Note: the PDK is modified. The flow below ran on IHP SG13G2 with a modified .lib file, in which the cells' delays, pin capacitances and power were randomly rescaled. The results are therefore not those of the original IHP SG13G2. The other PDK files (.lef, .gds, wire RC) are unchanged.

**src/rtl/fir_mac_mc.sv**
```systemverilog
// fir_mac_mc: multi-channel, time-multiplexed FIR filter with one shared MAC.
// Each channel keeps its own delay line; all channels share one run-time
// loadable coefficient bank. Ready/valid handshakes on input and output.
// Define FIR_SATURATE_EN to clamp the scaled result to the DATA_W range;
// without it the result wraps to its low DATA_W bits.
module fir_mac_mc #(
   parameter int DATA_W   = 16,
   parameter int COEF_W   = 16,
   parameter int TAPS     = 30,
   parameter int CHANNELS = 2,
   parameter int ACC_W    = DATA_W + COEF_W + $clog2(TAPS),
   parameter int CH_W     = (CHANNELS > 1) ? $clog2(CHANNELS) : 1,
   parameter int ADDR_W   = $clog2(TAPS)
) (
   input  logic                     clk,
   input  logic                     rst_n,
   input  logic                     in_valid,
   output logic                     in_ready,
   input  logic [CH_W-1:0]          in_channel,
   input  logic signed [DATA_W-1:0] data_in,
   input  logic [4:0]               right_shift,
   input  logic                     coef_we,
   input  logic [ADDR_W-1:0]        coef_addr,
   input  logic signed [COEF_W-1:0] coef_data,
   output logic                     out_valid,
   input  logic                     out_ready,
   output logic [CH_W-1:0]          out_channel,
   output logic signed [DATA_W-1:0] data_out
);

   localparam int PROD_W = DATA_W + COEF_W;
   localparam logic [CH_W:0]     CH_LIM   = (CH_W+1)'(CHANNELS);
   localparam logic [ADDR_W:0]   TAP_LIM  = (ADDR_W+1)'(TAPS);
   localparam logic [ADDR_W-1:0] LAST_TAP = ADDR_W'(TAPS-1);

   typedef enum logic [1:0] {
      IDLE  = 2'd0,
      MAC   = 2'd1,
      SCALE = 2'd2,
      OUT   = 2'd3
   } state_t;

   state_t                     state;
   logic                       drain;
   logic [ADDR_W-1:0]          tap;
   logic [CH_W-1:0]            ch_q;
   logic [4:0]                 shift_q;
   logic signed [ACC_W-1:0]    acc;
   logic signed [PROD_W-1:0]   prod_q;
   logic signed [DATA_W-1:0]   dly  [CHANNELS][TAPS];
   logic signed [COEF_W-1:0]   coef [TAPS];

   logic                       ch_ok;
   logic                       addr_ok;
   logic signed [ACC_W-1:0]    scaled;
   logic signed [DATA_W-1:0]   reduced;

   assign in_ready = (state == IDLE);
   assign ch_ok    = ({1'b0, in_channel} < CH_LIM);
   assign addr_ok  = ({1'b0, coef_addr} < TAP_LIM);

`ifdef FIR_SATURATE_EN
   localparam logic signed [ACC_W-1:0] SAT_MAX =
      {{(ACC_W-DATA_W+1){1'b0}}, {(DATA_W-1){1'b1}}};
   localparam logic signed [ACC_W-1:0] SAT_MIN =
      {{(ACC_W-DATA_W+1){1'b1}}, {(DATA_W-1){1'b0}}};
`endif

   // Scale the final accumulator and reduce it to the output width.
   always_comb begin
      scaled  = acc >>> shift_q;
`ifdef FIR_SATURATE_EN
      if (scaled > SAT_MAX) begin
         reduced = {1'b0, {(DATA_W-1){1'b1}}};
      end else if (scaled < SAT_MIN) begin
         reduced = {1'b1, {(DATA_W-1){1'b0}}};
      end else begin
         reduced = scaled[DATA_W-1:0];
      end
`else
      reduced = scaled[DATA_W-1:0];
`endif
   end

   // Coefficient bank: writes land only while idle and within range.
   always_ff @(posedge clk or negedge rst_n) begin
      if (!rst_n) begin
         for (int unsigned t = 0; t < TAPS; t++) begin
            coef[t] <= '0;
         end
      end else if (coef_we && (state == IDLE) && addr_ok) begin
         coef[coef_addr] <= coef_data;
      end
   end

   // Control FSM plus delay lines, MAC datapath and registered outputs.
   // The product is registered before accumulation, so the first SCALE
   // cycle drains the last tap's product into acc before scaling.
   always_ff @(posedge clk or negedge rst_n) begin
      if (!rst_n) begin
         state       <= IDLE;
         drain       <= 1'b0;
         tap         <= '0;
         ch_q        <= '0;
         shift_q     <= '0;
         acc         <= '0;
         prod_q      <= '0;
         out_valid   <= 1'b0;
         out_channel <= '0;
         data_out    <= '0;
         for (int unsigned c = 0; c < CHANNELS; c++) begin
            for (int unsigned t = 0; t < TAPS; t++) begin
               dly[c][t] <= '0;
            end
         end
      end else begin
         unique case (state)
            IDLE: begin
               if (in_valid && ch_ok) begin
                  for (int unsigned t = TAPS-1; t > 0; t--) begin
                     dly[in_channel][t] <= dly[in_channel][t-1];
                  end
                  dly[in_channel][0] <= data_in;
                  ch_q    <= in_channel;
                  shift_q <= right_shift;
                  acc     <= '0;
                  prod_q  <= '0;
                  tap     <= '0;
                  drain   <= 1'b0;
                  state   <= MAC;
               end
            end
            MAC: begin
               prod_q <= PROD_W'(dly[ch_q][tap]) * PROD_W'(coef[tap]);
               acc    <= acc + ACC_W'(prod_q);
               if (tap == LAST_TAP) begin
                  state <= SCALE;
               end else begin
                  tap <= tap + ADDR_W'(1);
               end
            end
            SCALE: begin
               if (!drain) begin
                  acc   <= acc + ACC_W'(prod_q);
                  drain <= 1'b1;
               end else begin
                  data_out    <= reduced;
                  out_channel <= ch_q;
                  out_valid   <= 1'b1;
                  state       <= OUT;
               end
            end
            OUT: begin
               if (out_ready) begin
                  out_valid <= 1'b0;
                  state     <= IDLE;
               end
            end
            default: state <= IDLE;
         endcase
      end
   end

endmodule

```
**config.mk**
```make
export PLATFORM = ihp-sg13g2
export DESIGN_NAME = fir_mac_mc
export DESIGN_NICKNAME = d
export VERILOG_FILES = /design/src/rtl/fir_mac_mc.sv
export SDC_FILE = /design/constraint.sdc
export NUM_CORES = 2
export LEC_CHECK = 0
export ABC_AREA = 1
export CAP_MARGIN = 15
export CELL_PAD_IN_SITES_DETAIL_PLACEMENT = 1
export CELL_PAD_IN_SITES_GLOBAL_PLACEMENT = 1
export CORE_AREA = 17 17 566 789
export DETAILED_ROUTE_END_ITERATION = 8
export DIE_AREA = 0 0 583 806
export DONT_BUFFER_PORTS = 1
export GPL_ROUTABILITY_DRIVEN = 0
export LIB_FILES = /design/modified/sg13g2_stdcell_typ_1p20V_25C.lib
export PLACE_DENSITY = 0.69
export SLEW_MARGIN = 5
export SYNTH_ARGS = -nofsm -noshare
export SYNTH_HDL_FRONTEND = slang
export SYNTH_SLANG_ARGS = --single-unit
```
**constraint.sdc**
```tcl
create_clock -name clk -period 10.37 [get_ports clk]
set_input_delay 0.5185 -clock clk [delete_from_list [all_inputs] [get_ports clk]]
set_output_delay 0.5185 -clock clk [all_outputs]
set_load 0.03 [all_outputs]
```
**ihp-sg13g2_excerpts/config.mk**
```make
# Excerpt of ihp-sg13g2/config.mk
# A value set with ?= is a default, which the design's own settings replace.
export DONT_USE_CELLS += \
sg13g2_lgcp_1 \
sg13g2_sighold \
sg13g2_slgcp_1 \
sg13g2_dfrbp_2
export IO_PLACER_V ?= Metal2
export IO_PLACER_H ?= Metal3
export CORE_MARGIN ?= 17.5
export PLACE_DENSITY ?= 0.65
export MIN_ROUTING_LAYER    ?= Metal2
export MAX_ROUTING_LAYER    ?= Metal5
```
**ihp-sg13g2_excerpts/tech.lef**
```lef
# Excerpt of ihp-sg13g2/lef/sg13g2_tech.lef
LAYER Metal1
  TYPE ROUTING ;
  DIRECTION HORIZONTAL ;
  PITCH 0.42 ;
  WIDTH 0.16 ;
END Metal1
LAYER Metal2
  TYPE ROUTING ;
  DIRECTION VERTICAL ;
  PITCH 0.48 ;
  WIDTH 0.20 ;
END Metal2
LAYER Metal3
  TYPE ROUTING ;
  DIRECTION HORIZONTAL ;
  PITCH 0.42 ;
  WIDTH 0.20 ;
END Metal3
LAYER Metal4
  TYPE ROUTING ;
  DIRECTION VERTICAL ;
  PITCH 0.48 ;
  WIDTH 0.20 ;
END Metal4
LAYER Metal5
  TYPE ROUTING ;
  DIRECTION HORIZONTAL ;
  PITCH 0.42 ;
  WIDTH 0.20 ;
END Metal5
# Excerpt of ihp-sg13g2/lef/sg13g2_stdcell.lef
SITE CoreSite
  CLASS CORE ;
  SIZE 0.48 BY 3.78 ;
END CoreSite
```
**ihp-sg13g2_excerpts/setRC.tcl**
```tcl
# Excerpt of ihp-sg13g2/setRC.tcl
# Resistance in kohm and capacitance in pF, per um of wire. Final timing uses extracted values instead.
set_layer_rc -layer Metal2 -resistance 2.53519E-03 -capacitance 1.69121E-04
set_layer_rc -layer Metal3 -resistance 1.54329E-03 -capacitance 1.82832E-04
set_layer_rc -layer Metal4 -resistance 6.31424E-04 -capacitance 1.66454E-04
set_layer_rc -layer Metal5 -resistance 6.84051E-04 -capacitance 8.57431E-05
set_wire_rc -signal -resistance 2.07259E-03 -capacitance 1.73072E-04
set_wire_rc -clock -resistance 2.48603E-03 -capacitance 1.44812E-04
```
**ihp-sg13g2_excerpts/modified/cells.lib**
```liberty
/* Modified .lib (not the original IHP SG13G2 values) */
/* An excerpt, not the whole library; the values are the modified ones that the flow read. Cells:
   for some kinds of gate, the type with the most instances after synthesis. It also covers part of
   the worst setup path after synthesis. Delay tables are given for some arcs of that path, cut to
   the rows and columns near its slews and loads. Further tables are examples, with their first few
   index points only. Everything else is left out. */
/* /design/modified/sg13g2_stdcell_typ_1p20V_25C.lib (modified) */
library (sg13g2_stdcell_typ_1p20V_25C) {
  delay_model : table_lookup;
  capacitive_load_unit (1,pf);
  leakage_power_unit : "1pW";
  time_unit : "1ns";
  voltage_unit : "1V";
  nom_voltage : 1.2;
  power_lut_template (POWER_7x7ds1) {
    variable_1 : input_transition_time;
    variable_2 : total_output_net_capacitance;
  }
  lu_table_template (TIMING_DELAY_7x7ds1) {
    variable_1 : input_net_transition;
    variable_2 : total_output_net_capacitance;
  }
  power_lut_template (passive_POWER_7x1ds1) {
    variable_1 : input_transition_time;
  }
  cell (sg13g2_a21oi_1) {
    area : 9.072;
    cell_leakage_power : 98.4502;
    pin (Y) {
      direction : "output";
      function : "!((A1*A2)+B1)";
      timing () {
        related_pin : "A1";
        timing_sense : negative_unate;
        timing_type : combinational;
        cell_rise (TIMING_DELAY_7x7ds1) {
          index_1 ("0.0186, 0.0966, 0.174");
          index_2 ("0.001, 0.0234, 0.039");
          values ( \
            "0.0722417, 0.275203, 0.413853", \
            "0.111878, 0.325189, 0.464493", \
            "0.133574, 0.367216, 0.508292" \
          );
        }
      }
      internal_power () {
        related_pin : "B1";
        rise_power (POWER_7x7ds1) {
          index_1 ("0.0186, 0.0966, 0.174");
          index_2 ("0.001, 0.0234, 0.039");
          values ( \
            "0.00222683, 0.00267113, 0.00263014", \
            "0.0021678, 0.00242401, 0.0024717", \
            "0.00232072, 0.002348, 0.00240708" \
          );
        }
      }
    }
    pin (A1) {
      direction : "input";
      capacitance : 0.00295364;
    }
    pin (A2) {
      direction : "input";
      capacitance : 0.0029885;
    }
    pin (B1) {
      direction : "input";
      capacitance : 0.00282072;
    }
  }
  cell (sg13g2_and2_1) {
    area : 9.072;
    cell_leakage_power : 129.353;
    pin (X) {
      direction : "output";
      function : "(A*B)";
      timing () {
        related_pin : "A";
        timing_sense : positive_unate;
        timing_type : combinational;
        cell_rise (TIMING_DELAY_7x7ds1) {
          index_1 ("0.0186, 0.0966");
          index_2 ("0.001, 0.0234");
          values ( \
            "0.116021, 0.236394", \
            "0.172353, 0.294429" \
          );
        }
      }
    }
    pin (A) {
      direction : "input";
      capacitance : 0.00236458;
    }
    pin (B) {
      direction : "input";
      capacitance : 0.00235859;
    }
  }
  cell (sg13g2_buf_1) {
    area : 7.2576;
    cell_leakage_power : 155.547;
    pin (X) {
      direction : "output";
      function : "A";
    }
    pin (A) {
      direction : "input";
      capacitance : 0.0027387;
    }
  }
  cell (sg13g2_buf_16) {
    area : 45.36;
    pin (X) {
      direction : "output";
      function : "A";
      timing () {
        related_pin : "A";
        timing_sense : positive_unate;
        timing_type : combinational;
        cell_fall (TIMING_DELAY_7x7ds1) {
          index_1 ("0.0186, 0.0966, 0.174");
          index_2 ("0.001, 0.3744, 0.624");
          values ( \
            "0.0713289, 0.146403, 0.186803", \
            "0.113177, 0.189713, 0.230014", \
            "0.140963, 0.219806, 0.260242" \
          );
        }
      }
    }
    pin (A) {
      direction : "input";
      capacitance : 0.0206304;
    }
  }
  cell (sg13g2_dfrbpq_1) {
    area : 48.9888;
    cell_leakage_power : 576.883;
    pin (Q) {
      direction : "output";
      function : "IQ";
      timing () {
        related_pin : "CLK";
        timing_sense : non_unate;
        timing_type : rising_edge;
        cell_rise (TIMING_DELAY_7x7ds1) {
          index_1 ("0.0186, 0.0966");
          index_2 ("0.001, 0.0234");
          values ( \
            "0.234468, 0.332334", \
            "0.290824, 0.389553" \
          );
        }
      }
    }
    pin (CLK) {
      direction : "input";
      capacitance : 0.00235423;
      internal_power () {
        rise_power (passive_POWER_7x1ds1) {
          index_1 ("0.0186, 0.0966");
          values ( \
            "0.0154655, 0.0149247" \
          );
        }
      }
    }
    pin (D) {
      direction : "input";
      capacitance : 0.00120668;
    }
    pin (RESET_B) {
      direction : "input";
      capacitance : 0.00432366;
    }
    ff (IQ,IQN) {
      clear : "RESET_B'";
      clocked_on : "CLK";
      next_state : "D";
    }
  }
  cell (sg13g2_inv_1) {
    area : 5.4432;
    cell_leakage_power : 59.853;
    pin (Y) {
      direction : "output";
      function : "!(A)";
    }
    pin (A) {
      direction : "input";
      capacitance : 0.00295347;
    }
  }
  cell (sg13g2_inv_16) {
    area : 34.4736;
    pin (Y) {
      direction : "output";
      function : "!(A)";
      timing () {
        related_pin : "A";
        timing_sense : negative_unate;
        timing_type : combinational;
        cell_fall (TIMING_DELAY_7x7ds1) {
          index_1 ("0.0186, 0.0966");
          index_2 ("0.001, 0.3744");
          values ( \
            "0.03026, 0.12134", \
            "0.0554168, 0.193875" \
          );
        }
      }
    }
    pin (A) {
      direction : "input";
      capacitance : 0.0448468;
    }
  }
  cell (sg13g2_mux2_1) {
    area : 18.144;
    cell_leakage_power : 330.094;
    pin (X) {
      direction : "output";
      function : "(!S*A0)+(S*A1)";
      timing () {
        related_pin : "A0";
        timing_sense : positive_unate;
        timing_type : combinational;
        cell_rise (TIMING_DELAY_7x7ds1) {
          index_1 ("0.0186, 0.0966");
          index_2 ("0.001, 0.0234, 0.039");
          values ( \
            "0.147749, 0.279819, 0.362833", \
            "0.214164, 0.346856, 0.430052" \
          );
        }
      }
    }
    pin (A0) {
      direction : "input";
      capacitance : 0.00264152;
    }
    pin (A1) {
      direction : "input";
      capacitance : 0.00274038;
    }
    pin (S) {
      direction : "input";
      capacitance : 0.00479779;
    }
  }
  cell (sg13g2_nand2_1) {
    area : 7.2576;
    cell_leakage_power : 103.182;
    pin (Y) {
      direction : "output";
      function : "!(A*B)";
      timing () {
        related_pin : "A";
        timing_sense : negative_unate;
        timing_type : combinational;
        cell_rise (TIMING_DELAY_7x7ds1) {
          index_1 ("0.0186, 0.0966, 0.174");
          index_2 ("0.001, 0.0234");
          values ( \
            "0.0402109, 0.153743", \
            "0.0773589, 0.229238", \
            "0.0958974, 0.289055" \
          );
        }
      }
    }
    pin (A) {
      direction : "input";
      capacitance : 0.00271277;
    }
    pin (B) {
      direction : "input";
      capacitance : 0.00279943;
    }
  }
  cell (sg13g2_nor2_1) {
    area : 7.2576;
    cell_leakage_power : 106.971;
    pin (Y) {
      direction : "output";
      function : "!(A+B)";
      timing () {
        related_pin : "B";
        timing_sense : negative_unate;
        timing_type : combinational;
        cell_fall (TIMING_DELAY_7x7ds1) {
          index_1 ("0.0966, 0.174");
          index_2 ("0.001, 0.0234");
          values ( \
            "0.0475162, 0.131759", \
            "0.059998, 0.169573" \
          );
        }
      }
      internal_power () {
        related_pin : "B";
        rise_power (POWER_7x7ds1) {
          index_1 ("0.0186, 0.0966, 0.174");
          index_2 ("0.001, 0.0234");
          values ( \
            "0.00285555, 0.00338965", \
            "0.00274891, 0.00306585", \
            "0.0029459, 0.00303757" \
          );
        }
      }
    }
    pin (A) {
      direction : "input";
      capacitance : 0.00349678;
    }
    pin (B) {
      direction : "input";
      capacitance : 0.00335692;
    }
  }
  cell (sg13g2_nor2b_2) {
    area : 12.7008;
    pin (Y) {
      direction : "output";
      function : "!(A+!B_N)";
      timing () {
        related_pin : "A";
        timing_sense : negative_unate;
        timing_type : combinational;
        cell_rise (TIMING_DELAY_7x7ds1) {
          index_1 ("0.0186, 0.0966");
          index_2 ("0.001, 0.0468");
          values ( \
            "0.0337941, 0.18361", \
            "0.0564358, 0.222467" \
          );
        }
      }
    }
    pin (A) {
      direction : "input";
      capacitance : 0.0065224;
    }
    pin (B_N) {
      direction : "input";
      capacitance : 0.00308254;
    }
  }
  cell (sg13g2_o21ai_1) {
    area : 9.072;
    cell_leakage_power : 146.902;
    pin (Y) {
      direction : "output";
      function : "!((A1+A2)*B1)";
      timing () {
        related_pin : "A1";
        timing_sense : negative_unate;
        timing_type : combinational;
        cell_rise (TIMING_DELAY_7x7ds1) {
          index_1 ("0.0186, 0.0966, 0.174");
          index_2 ("0.001, 0.0234");
          values ( \
            "0.120983, 0.404765", \
            "0.17258, 0.463418", \
            "0.20613, 0.513615" \
          );
        }
      }
    }
    pin (A1) {
      direction : "input";
      capacitance : 0.0034727;
    }
    pin (A2) {
      direction : "input";
      capacitance : 0.00344082;
    }
    pin (B1) {
      direction : "input";
      capacitance : 0.00330592;
    }
  }
  cell (sg13g2_or2_1) {
    area : 9.072;
    cell_leakage_power : 90.767;
    pin (X) {
      direction : "output";
      function : "(A+B)";
      timing () {
        related_pin : "A";
        timing_sense : positive_unate;
        timing_type : combinational;
        cell_rise (TIMING_DELAY_7x7ds1) {
          index_1 ("0.0186, 0.0966, 0.174");
          index_2 ("0.001, 0.0234, 0.039");
          values ( \
            "0.0963871, 0.209203, 0.283474", \
            "0.159937, 0.273648, 0.348009", \
            "0.20092, 0.316117, 0.390408" \
          );
        }
      }
    }
    pin (A) {
      direction : "input";
      capacitance : 0.00278969;
    }
    pin (B) {
      direction : "input";
      capacitance : 0.00259575;
    }
  }
  cell (sg13g2_xnor2_1) {
    area : 14.5152;
    cell_leakage_power : 202.558;
    pin (Y) {
      direction : "output";
      function : "!(A^B)";
      timing () {
        related_pin : "A";
        timing_sense : non_unate;
        timing_type : combinational;
        cell_rise (TIMING_DELAY_7x7ds1) {
          index_1 ("0.0186, 0.0966");
          index_2 ("0.001, 0.0234, 0.039");
          values ( \
            "0.0679951, 0.233019, 0.345434", \
            "0.102422, 0.273229, 0.386099" \
          );
        }
      }
    }
    pin (A) {
      direction : "input";
      capacitance : 0.00567801;
    }
    pin (B) {
      direction : "input";
      capacitance : 0.00513919;
    }
  }
}
```
(results with the modified .lib)
* Word level (Yosys, flattened, before mapping)
Cells that the tools add are included.
Operators by class: equal/unequal tests 10, reduce and logical (&&, ||, !) cells 17, mux-type cells 123, bitwise logic cells 4, $add $sub $neg 2, multiply operators 1, $lt $le $gt $ge 7, shift operators 1
Operators with widths (count):
- 960-bit bitwise mux | 30
- 480-bit demux with 1-bit select | 30
- 480-bit two-way mux | 7
- 480-bit bitwise mux | 1
- 464-bit two-way mux | 1
- 448-bit two-way mux | 1
- 432-bit two-way mux | 1
- 416-bit two-way mux | 1
- 400-bit two-way mux | 1
- 384-bit two-way mux | 1
- 368-bit two-way mux | 1
- 352-bit two-way mux | 1
- 336-bit two-way mux | 1
- 320-bit two-way mux | 1
- 304-bit two-way mux | 1
- 288-bit two-way mux | 1
- 272-bit two-way mux | 1
- 256-bit two-way mux | 1
- 240-bit two-way mux | 1
- 224-bit two-way mux | 1
- 208-bit two-way mux | 1
- 192-bit two-way mux | 1
- 176-bit two-way mux | 1
- 16-bit binary-select mux with 5-bit select | 2
- 42 further kinds | 76
Word-level totals: input bits 48, output and inout bits 19, logic and storage cells 265, bits in registers 1541

* Depth between registers and ports, before layout
depth after elaboration 35, depth in mapped cells 67

* Worst setup path before layout
OpenSTA, ideal clock, no wires.
kind register to register, start reg ch_q, end reg prod_q[31], stages on the path, launching flop included 54, library setup time 178 ps, path slack 4305 ps, arrival time 5887 ps, path through dfrbpq_1 > buf_16 > inv_16 > buf_16 > buf_16 > buf_16 > buf_16 > buf_16 > buf_16 > buf_16 > buf_16 > buf_16 > buf_16 > buf_16 > a21oi_1 > a21oi_2 > nor2_1 > nor4_2 > [... 18 more ...] > nor3_2 > nor2b_2 > nor2b_2 > nor2b_2 > nor2b_2 > nor2b_2 > nor3_2 > nor2b_2 > nor2b_2 > nor2b_2 > nor2b_2 > nor2b_2 > nor3_2 > nor2_1 > nor2b_2 > nor3_2 > nor2b_2 > inv_2
On the way: word-level cells in the longest chain between the ends 9
Ends and longest elaborated chain:
- start, declared | line 46 | logic [CH_W-1:0] ch_q;
- start signal, assigned | line 124 | ch_q <= in_channel;
- 1-bit inverter with 2-bit output (not written as such) | line 134 | prod_q <= PROD_W'(dly[ch_q][tap]) * PROD_W'(coef[tap]);
- 480-bit two-way mux (not written as such) (3 in a row) | line 134
- 16-bit binary-select mux with 5-bit select | line 134
- 16-bit two-way mux (not written as such) (2 in a row) | line 134
- 16-bit by 16-bit multiplier with 32-bit output | line 134
- 32-bit one-hot mux with 2 select lines | line 117 | unique case (state)
- end signal, assigned | line 134
- end, declared | line 49 | logic signed [PROD_W-1:0] prod_q;
No other way between the ends. The select of a mux whose other input is x is not followed. A chain may end at the register's enable or synchronous reset.

* Final worst setup path
start reg tap[1], end reg prod_q[31]
On the way: word-level cells in the longest chain between the ends 6
Ends and longest elaborated chain:
- start, declared | line 45 | logic [ADDR_W-1:0] tap;
- start signal, assigned | line 139 | tap <= tap + ADDR_W'(1);
- 5-bit inverter with 6-bit output (not written as such) * | line 134
- 16-bit binary-select mux with 5-bit select | line 134
- 16-bit two-way mux (not written as such) (2 in a row) | line 134
- 16-bit by 16-bit multiplier with 32-bit output * | line 134
- 32-bit one-hot mux with 2 select lines * | line 117
Every way passes the cells marked *; elsewhere a longest branch is shown, timed or not. The select of a mux whose other input is x is not followed.

* The excerpt's cells in the synthesized netlist
Cells by type:
- nor2_1 | count 3229, area 23434.8 µm²
- a21oi_1 | count 1610, area 14605.9 µm²
- dfrbpq_1 | count 1541, area 75491.7 µm²
- inv_1 | count 981, area 5339.8 µm²
- nand2_1 | count 763, area 5537.5 µm²
- buf_1 | count 481, area 3490.9 µm²
- o21ai_1 | count 427, area 3873.7 µm²
- xnor2_1 | count 354, area 5138.4 µm²
- buf_16 | count 125, area 5670.0 µm²
- mux2_1 | count 60, area 1088.6 µm²
- nor2b_2 | count 47, area 596.9 µm²
- and2_1 | count 17, area 154.2 µm²
- inv_16 | count 3, area 103.4 µm²
- or2_1 | count 1, area 9.1 µm²
- other types (23) | count 2077, area 23630.7 µm²
- total | count 11716, area 168165.8 µm²

* Worst setup path after synthesis, arc by arc
OpenSTA, ideal clock, no wires.
Launch: kind register to register, clock arrival at the launching flip-flop 0.0000 ns
Arc by arc:
- dfrbpq_1 | timing arc CLK -> Q, edges rise -> rise, slew at the input 0.0000 ns, fanout 1, output load 0.0210 pF, arc delay 0.3081 ns
- buf_16 | timing arc A -> X, edges rise -> rise, slew at the input 0.1407 ns, fanout 9, output load 0.1152 pF, arc delay 0.1479 ns
- inv_16 | timing arc A -> Y, edges rise -> fall, slew at the input 0.0530 ns, fanout 3, output load 0.0608 pF, arc delay 0.0593 ns
- buf_16 | timing arc A -> X, edges fall -> fall, slew at the input 0.0397 ns, fanout 10, output load 0.0636 pF, arc delay 0.0953 ns
- buf_16 | timing arc A -> X, edges fall -> fall, slew at the input 0.0321 ns, fanout 10, output load 0.0500 pF, arc delay 0.0885 ns
- buf_16 | timing arc A -> X, edges fall -> fall, slew at the input 0.0290 ns, fanout 10, output load 0.0494 pF, arc delay 0.0867 ns
- buf_16 | timing arc A -> X, edges fall -> fall, slew at the input 0.0288 ns, fanout 10, output load 0.0492 pF, arc delay 0.0865 ns
- buf_16 | timing arc A -> X, edges fall -> fall, slew at the input 0.0288 ns, fanout 10, output load 0.0494 pF, arc delay 0.0865 ns
- buf_16 | timing arc A -> X, edges fall -> fall, slew at the input 0.0288 ns, fanout 10, output load 0.0659 pF, arc delay 0.0899 ns
- buf_16 | timing arc A -> X, edges fall -> fall, slew at the input 0.0322 ns, fanout 10, output load 0.0480 pF, arc delay 0.0881 ns
- buf_16 | timing arc A -> X, edges fall -> fall, slew at the input 0.0286 ns, fanout 10, output load 0.0491 pF, arc delay 0.0864 ns
- buf_16 | timing arc A -> X, edges fall -> fall, slew at the input 0.0287 ns, fanout 10, output load 0.0655 pF, arc delay 0.0898 ns
- [... 30 more ...]
- nor3_2 | timing arc C -> Y, edges fall -> rise, slew at the input 0.0416 ns, fanout 1, output load 0.0067 pF, arc delay 0.0871 ns
- nor2b_2 | timing arc A -> Y, edges rise -> fall, slew at the input 0.0919 ns, fanout 2, output load 0.0089 pF, arc delay 0.0574 ns
- nor2b_2 | timing arc A -> Y, edges fall -> rise, slew at the input 0.0386 ns, fanout 4, output load 0.0202 pF, arc delay 0.1041 ns
- nor2b_2 | timing arc A -> Y, edges rise -> fall, slew at the input 0.1125 ns, fanout 1, output load 0.0063 pF, arc delay 0.0568 ns
- nor2b_2 | timing arc A -> Y, edges fall -> rise, slew at the input 0.0380 ns, fanout 2, output load 0.0101 pF, arc delay 0.0701 ns
- nor2b_2 | timing arc A -> Y, edges rise -> fall, slew at the input 0.0687 ns, fanout 2, output load 0.0125 pF, arc delay 0.0559 ns
- nor3_2 | timing arc C -> Y, edges fall -> rise, slew at the input 0.0413 ns, fanout 2, output load 0.0069 pF, arc delay 0.0878 ns
- nor2_1 | timing arc B -> Y, edges rise -> fall, slew at the input 0.0983 ns, fanout 1, output load 0.0063 pF, arc delay 0.0680 ns
- nor2b_2 | timing arc A -> Y, edges fall -> rise, slew at the input 0.0475 ns, fanout 1, output load 0.0066 pF, arc delay 0.0612 ns
- nor3_2 | timing arc C -> Y, edges rise -> fall, slew at the input 0.0553 ns, fanout 1, output load 0.0063 pF, arc delay 0.0436 ns
- nor2b_2 | timing arc A -> Y, edges fall -> rise, slew at the input 0.0488 ns, fanout 1, output load 0.0060 pF, arc delay 0.0594 ns
- inv_2 | timing arc A -> Y, edges rise -> fall, slew at the input 0.0528 ns, fanout 1, output load 0.0012 pF, arc delay 0.0400 ns
At the end point: arrival time 5.8869 ns, required time 10.1917 ns, path slack 4.3048 ns

(results with the modified .lib)
==> impl_metrics.py <==
metrics = {
    "status": {
        "status": "completed",
    },
    "final_layout": {
        "layout.area.seq_um2": 75500,
        "num-fill-cells": 30200,
        "syn2layout_area_growth_pct": 3.86,
        "post_route_cells_drive_above_1_share": 0.0558,
        "layout.nets": 12500,
        "area_occupied_by_multi_input_gates_um2": 72900,
        "antenna_cells": 0,
    },
    "worst_setup_path": {
        "cpMaxStageDelayCell": "sg13g2_nor2_1",
        "required_ns": 10.70,
        "critPathLaunch": "tap[1]$_DFFE_PN0P_",
        "timing.reg2reg.setup_slack_ns": 1.60,
        "critical_path.top_delay_family": "simple AND/OR/NAND/NOR gates",
        "timing.reg2reg.worst_path_depth": 43,
        "r2r_end": "prod_q[31]$_DFFE_PN0P_",
        "critical_path.startpoint_type": "register",
        "cp_max_fo": 8,
        "timing.critical_path.arrival_ns": 9.11,
        "worstSetupPathType": "reg -> reg",
        "endpoint_kind": "register",
        "timing.rr.start": "tap[1]$_DFFE_PN0P_",
        "crit_path_max_incr_delay_ns": 0.69,
        "cpMostUsedCell": "sg13g2_nor2b_2",
        "cp.buffers_inverters": 5,
    },
    "drt": {
        "vias_per_cell": 6.35,
        "wl_um": 382000,
        "vias": 78800,
        "routed_wire_length_on_metal4_um": 11900,
        "drt-initial-drc-count": 4094,
        "metal3WireLength_um": 152000,
        "drc_errors": 0,
        "metal2_length_um": 218000,
        "drt-wirelength-per-cell_um": 30.8,
        "drt.antenna.violating_nets": 0,
        "first_pass_iters": 5,
    },
    "placed_design": {
        "estimated_wirelength_of_the_detail_placed_design_um": 302000,
        "numPortBuffers": 0,
    },
    "sta": {
        "timing.final.hold_violations": 0,
        "final.setup_skew_ns": 0.0289,
        "drv_slew": 0,
        "timing.max_slew.rel_slack": 0.572,
        "pins_over_their_fanout_limit": 0,
        "tns_ns": 0,
        "share_of_the_clock_period_used_by_the_worst_path": 0.846,
        "layout_min_cycle_time_ns": 8.77,
        "setup_viol": 0,
        "measured_slew_at_the_worst_slew_check_pin_ns": 1.07,
        "clock.fmax_mhz": 114,
        "setup_repair_after_global_routing_missed_its_margin": "no",
    },
    "logic_synthesis": {
        "share_of_yosys_cell_area_claimed_by_the_top_area_cell_type": 0.449,
        "netlist_instances": 11700,
        "synth_area_um2": 168000,
        "synth_sequential_area_ratio": 0.449,
        "synth_flop_cell": "sg13g2_dfrbpq_1",
        "synthTopCellsByArea": "sg13g2_dfrbpq_1, sg13g2_nor2_1, sg13g2_a21oi_1, sg13g2_nor3_1, sg13g2_buf_16",
        "yosys_warnings": 1,
        "count_of_state_elements_after_synthesis": 1541,
        "syn_nets": 11800,
        "post_synth_num_cell_types": 37,
        "synth.largest_area_cell": "sg13g2_dfrbpq_1",
        "synthesis.area_per_instance_um2": 14.4,
    },
    "die": {
        "n_tap_cell": 0,
        "core.rowCount": 203,
        "dieArea_um2": 470000,
        "boundaryPins": 67,
        "chipHeight_um": 806,
        "core_area_um2": 421000,
        "initial_core_utilization": 0.399,
        "width_of_the_chip_um": 583,
    },
    "cts": {
        "cts-resized-gates": 0,
        "clock-root-buffer": "sg13g2_buf_16",
        "ctsHoldBuffers": 0,
        "post_cts.repair.setup_buffers": 0,
        "cts-htree-levels": 5,
        "cts_tree": "done",
        "clock_sink_count": 1541,
        "cts-buffers-inserted": 234,
        "insertion_delay_ns": 0.51,
        "ctsLongestPathBuffers": 4,
        "clkSlewWorstSetupHoldPaths_ns": 0.03,
    },
    "flow_run": {
        "drv.max_cap_violation_count": 0,
    },
    "global_route": {
        "grt_start_max_net_pins": 9,
        "grt_antenna_before_repair": 2,
        "wire_length_of_the_first_global_routing_pass_um": 588000,
        "first_global_vias": 81600,
        "globalRouteTotalUtil": 0.103,
        "residual_overflow_from_global_routing": 0,
    },
    "hold_path": {
        "min_delay_path_depth": 2,
        "hold_path_end": "shift_q[4]$_DFFE_PN0P_",
        "hold_path_startpoint": "right_shift[4]",
        "min-delay-path-class": "in -> reg",
    },
}
-- cell usage after synthesis (49+ instances only) --
master	number
sg13g2_a21oi_1	1610
sg13g2_a22oi_1	97
sg13g2_buf_1	481
sg13g2_buf_16	125
sg13g2_buf_4	49
sg13g2_buf_8	152
sg13g2_dfrbpq_1	1541
sg13g2_inv_1	981
sg13g2_inv_2	53
sg13g2_mux2_1	60
sg13g2_nand2_1	763
sg13g2_nand2_2	67
sg13g2_nor2_1	3229
sg13g2_nor2_2	141
sg13g2_nor2b_1	323
sg13g2_nor3_1	754
sg13g2_nor3_2	54
sg13g2_nor4_1	49
sg13g2_o21ai_1	427
sg13g2_xnor2_1	354
sg13g2_xor2_1	125
-- flip-flops by register name, indices dropped and copies added, names as in the netlist --
register     flops
drain            1
tap              5
acc             37
shift_q          5
coef           480
out_channel      1
dly            960
prod_q          32
state            2
out_valid        1
data_out        16
ch_q             1
-- logic make-up (layout without fill, tap and decap cells) --
kind of cell	Yosys count	in the layout	share of synthesized area
XOR/XNOR	479	479	0.0413
multiplexers	60	60	0.00647
buffers and inverters	1892	2585	0.118
AO/OA/AOI/OAI	2228	2228	0.124
AND/OR/NAND/NOR	5516	5516	0.262
flip-flops	1541	1541	0.449
-- placed cells by master (no fill, tap or decap), types with 49 or more instances in the layout --
master and instances:
sg13g2_a21oi_1 1610, sg13g2_a22oi_1 97, sg13g2_buf_1 1265, sg13g2_buf_16 237, sg13g2_dfrbpq_1 1541, sg13g2_inv_1 981
sg13g2_inv_2 53, sg13g2_mux2_1 60, sg13g2_nand2_1 763, sg13g2_nand2_2 67, sg13g2_nor2_1 3229, sg13g2_nor2_2 141
sg13g2_nor2b_1 323, sg13g2_nor3_1 754, sg13g2_nor3_2 54, sg13g2_nor4_1 49, sg13g2_o21ai_1 427, sg13g2_xnor2_1 354
sg13g2_xor2_1 125
-- per-stage QoR --
step                instance area, µm²  cells  setup slack, ns  hold WS (ns)   util
floorplan                       168000  11700             4.30         0.413      -
global placement                164000  12200             1.66         0.429  0.389
detailed placement              164000  12200             1.51         0.432  0.389
CTS                             175000  12400             1.55       0.00774  0.415
global route                    175000  12400            0.618        0.0194  0.415
finish                          175000  12400             1.60         0.179  0.415
-- layout make-up --
class | count | share of cell area
Sequential cell | 1541 | 0.432
Multi-Input combinational cell | 8283 | 0.417
Clock buffer | 239 | 0.0617
Timing Repair Buffer | 1288 | 0.0539
Inverter | 1058 | 0.0349
-- metal layers --
layer | global-route usage | up-vias | share of wire
Metal5 | 0 | - | 0.00032
Metal4 | 0.00415 | 15 | 0.031
Metal3 | 0.148 | 1270 | 0.40
Metal2 | 0.271 | 37400 | 0.57
Metal1 | - | 40000 | -
-- worst max path at each step --
stage                                        end  depth (start not counted)  slack [ns]
after floorplan           prod_q[31]$_DFFE_PN0P_                         53        4.30
after global placement    prod_q[31]$_DFFE_PN0P_                         62        1.66
after detailed placement  prod_q[31]$_DFFE_PN0P_                         43        1.51
after CTS                 prod_q[31]$_DFFE_PN0P_                         42        1.55
after global routing      prod_q[31]$_DFFE_PN0P_                         56        0.62
final                     prod_q[31]$_DFFE_PN0P_                         43        1.60
Power is left out: the tool's default activity adds up to more than one toggle a clock period on the data nets, which glitch-free logic cannot reach.
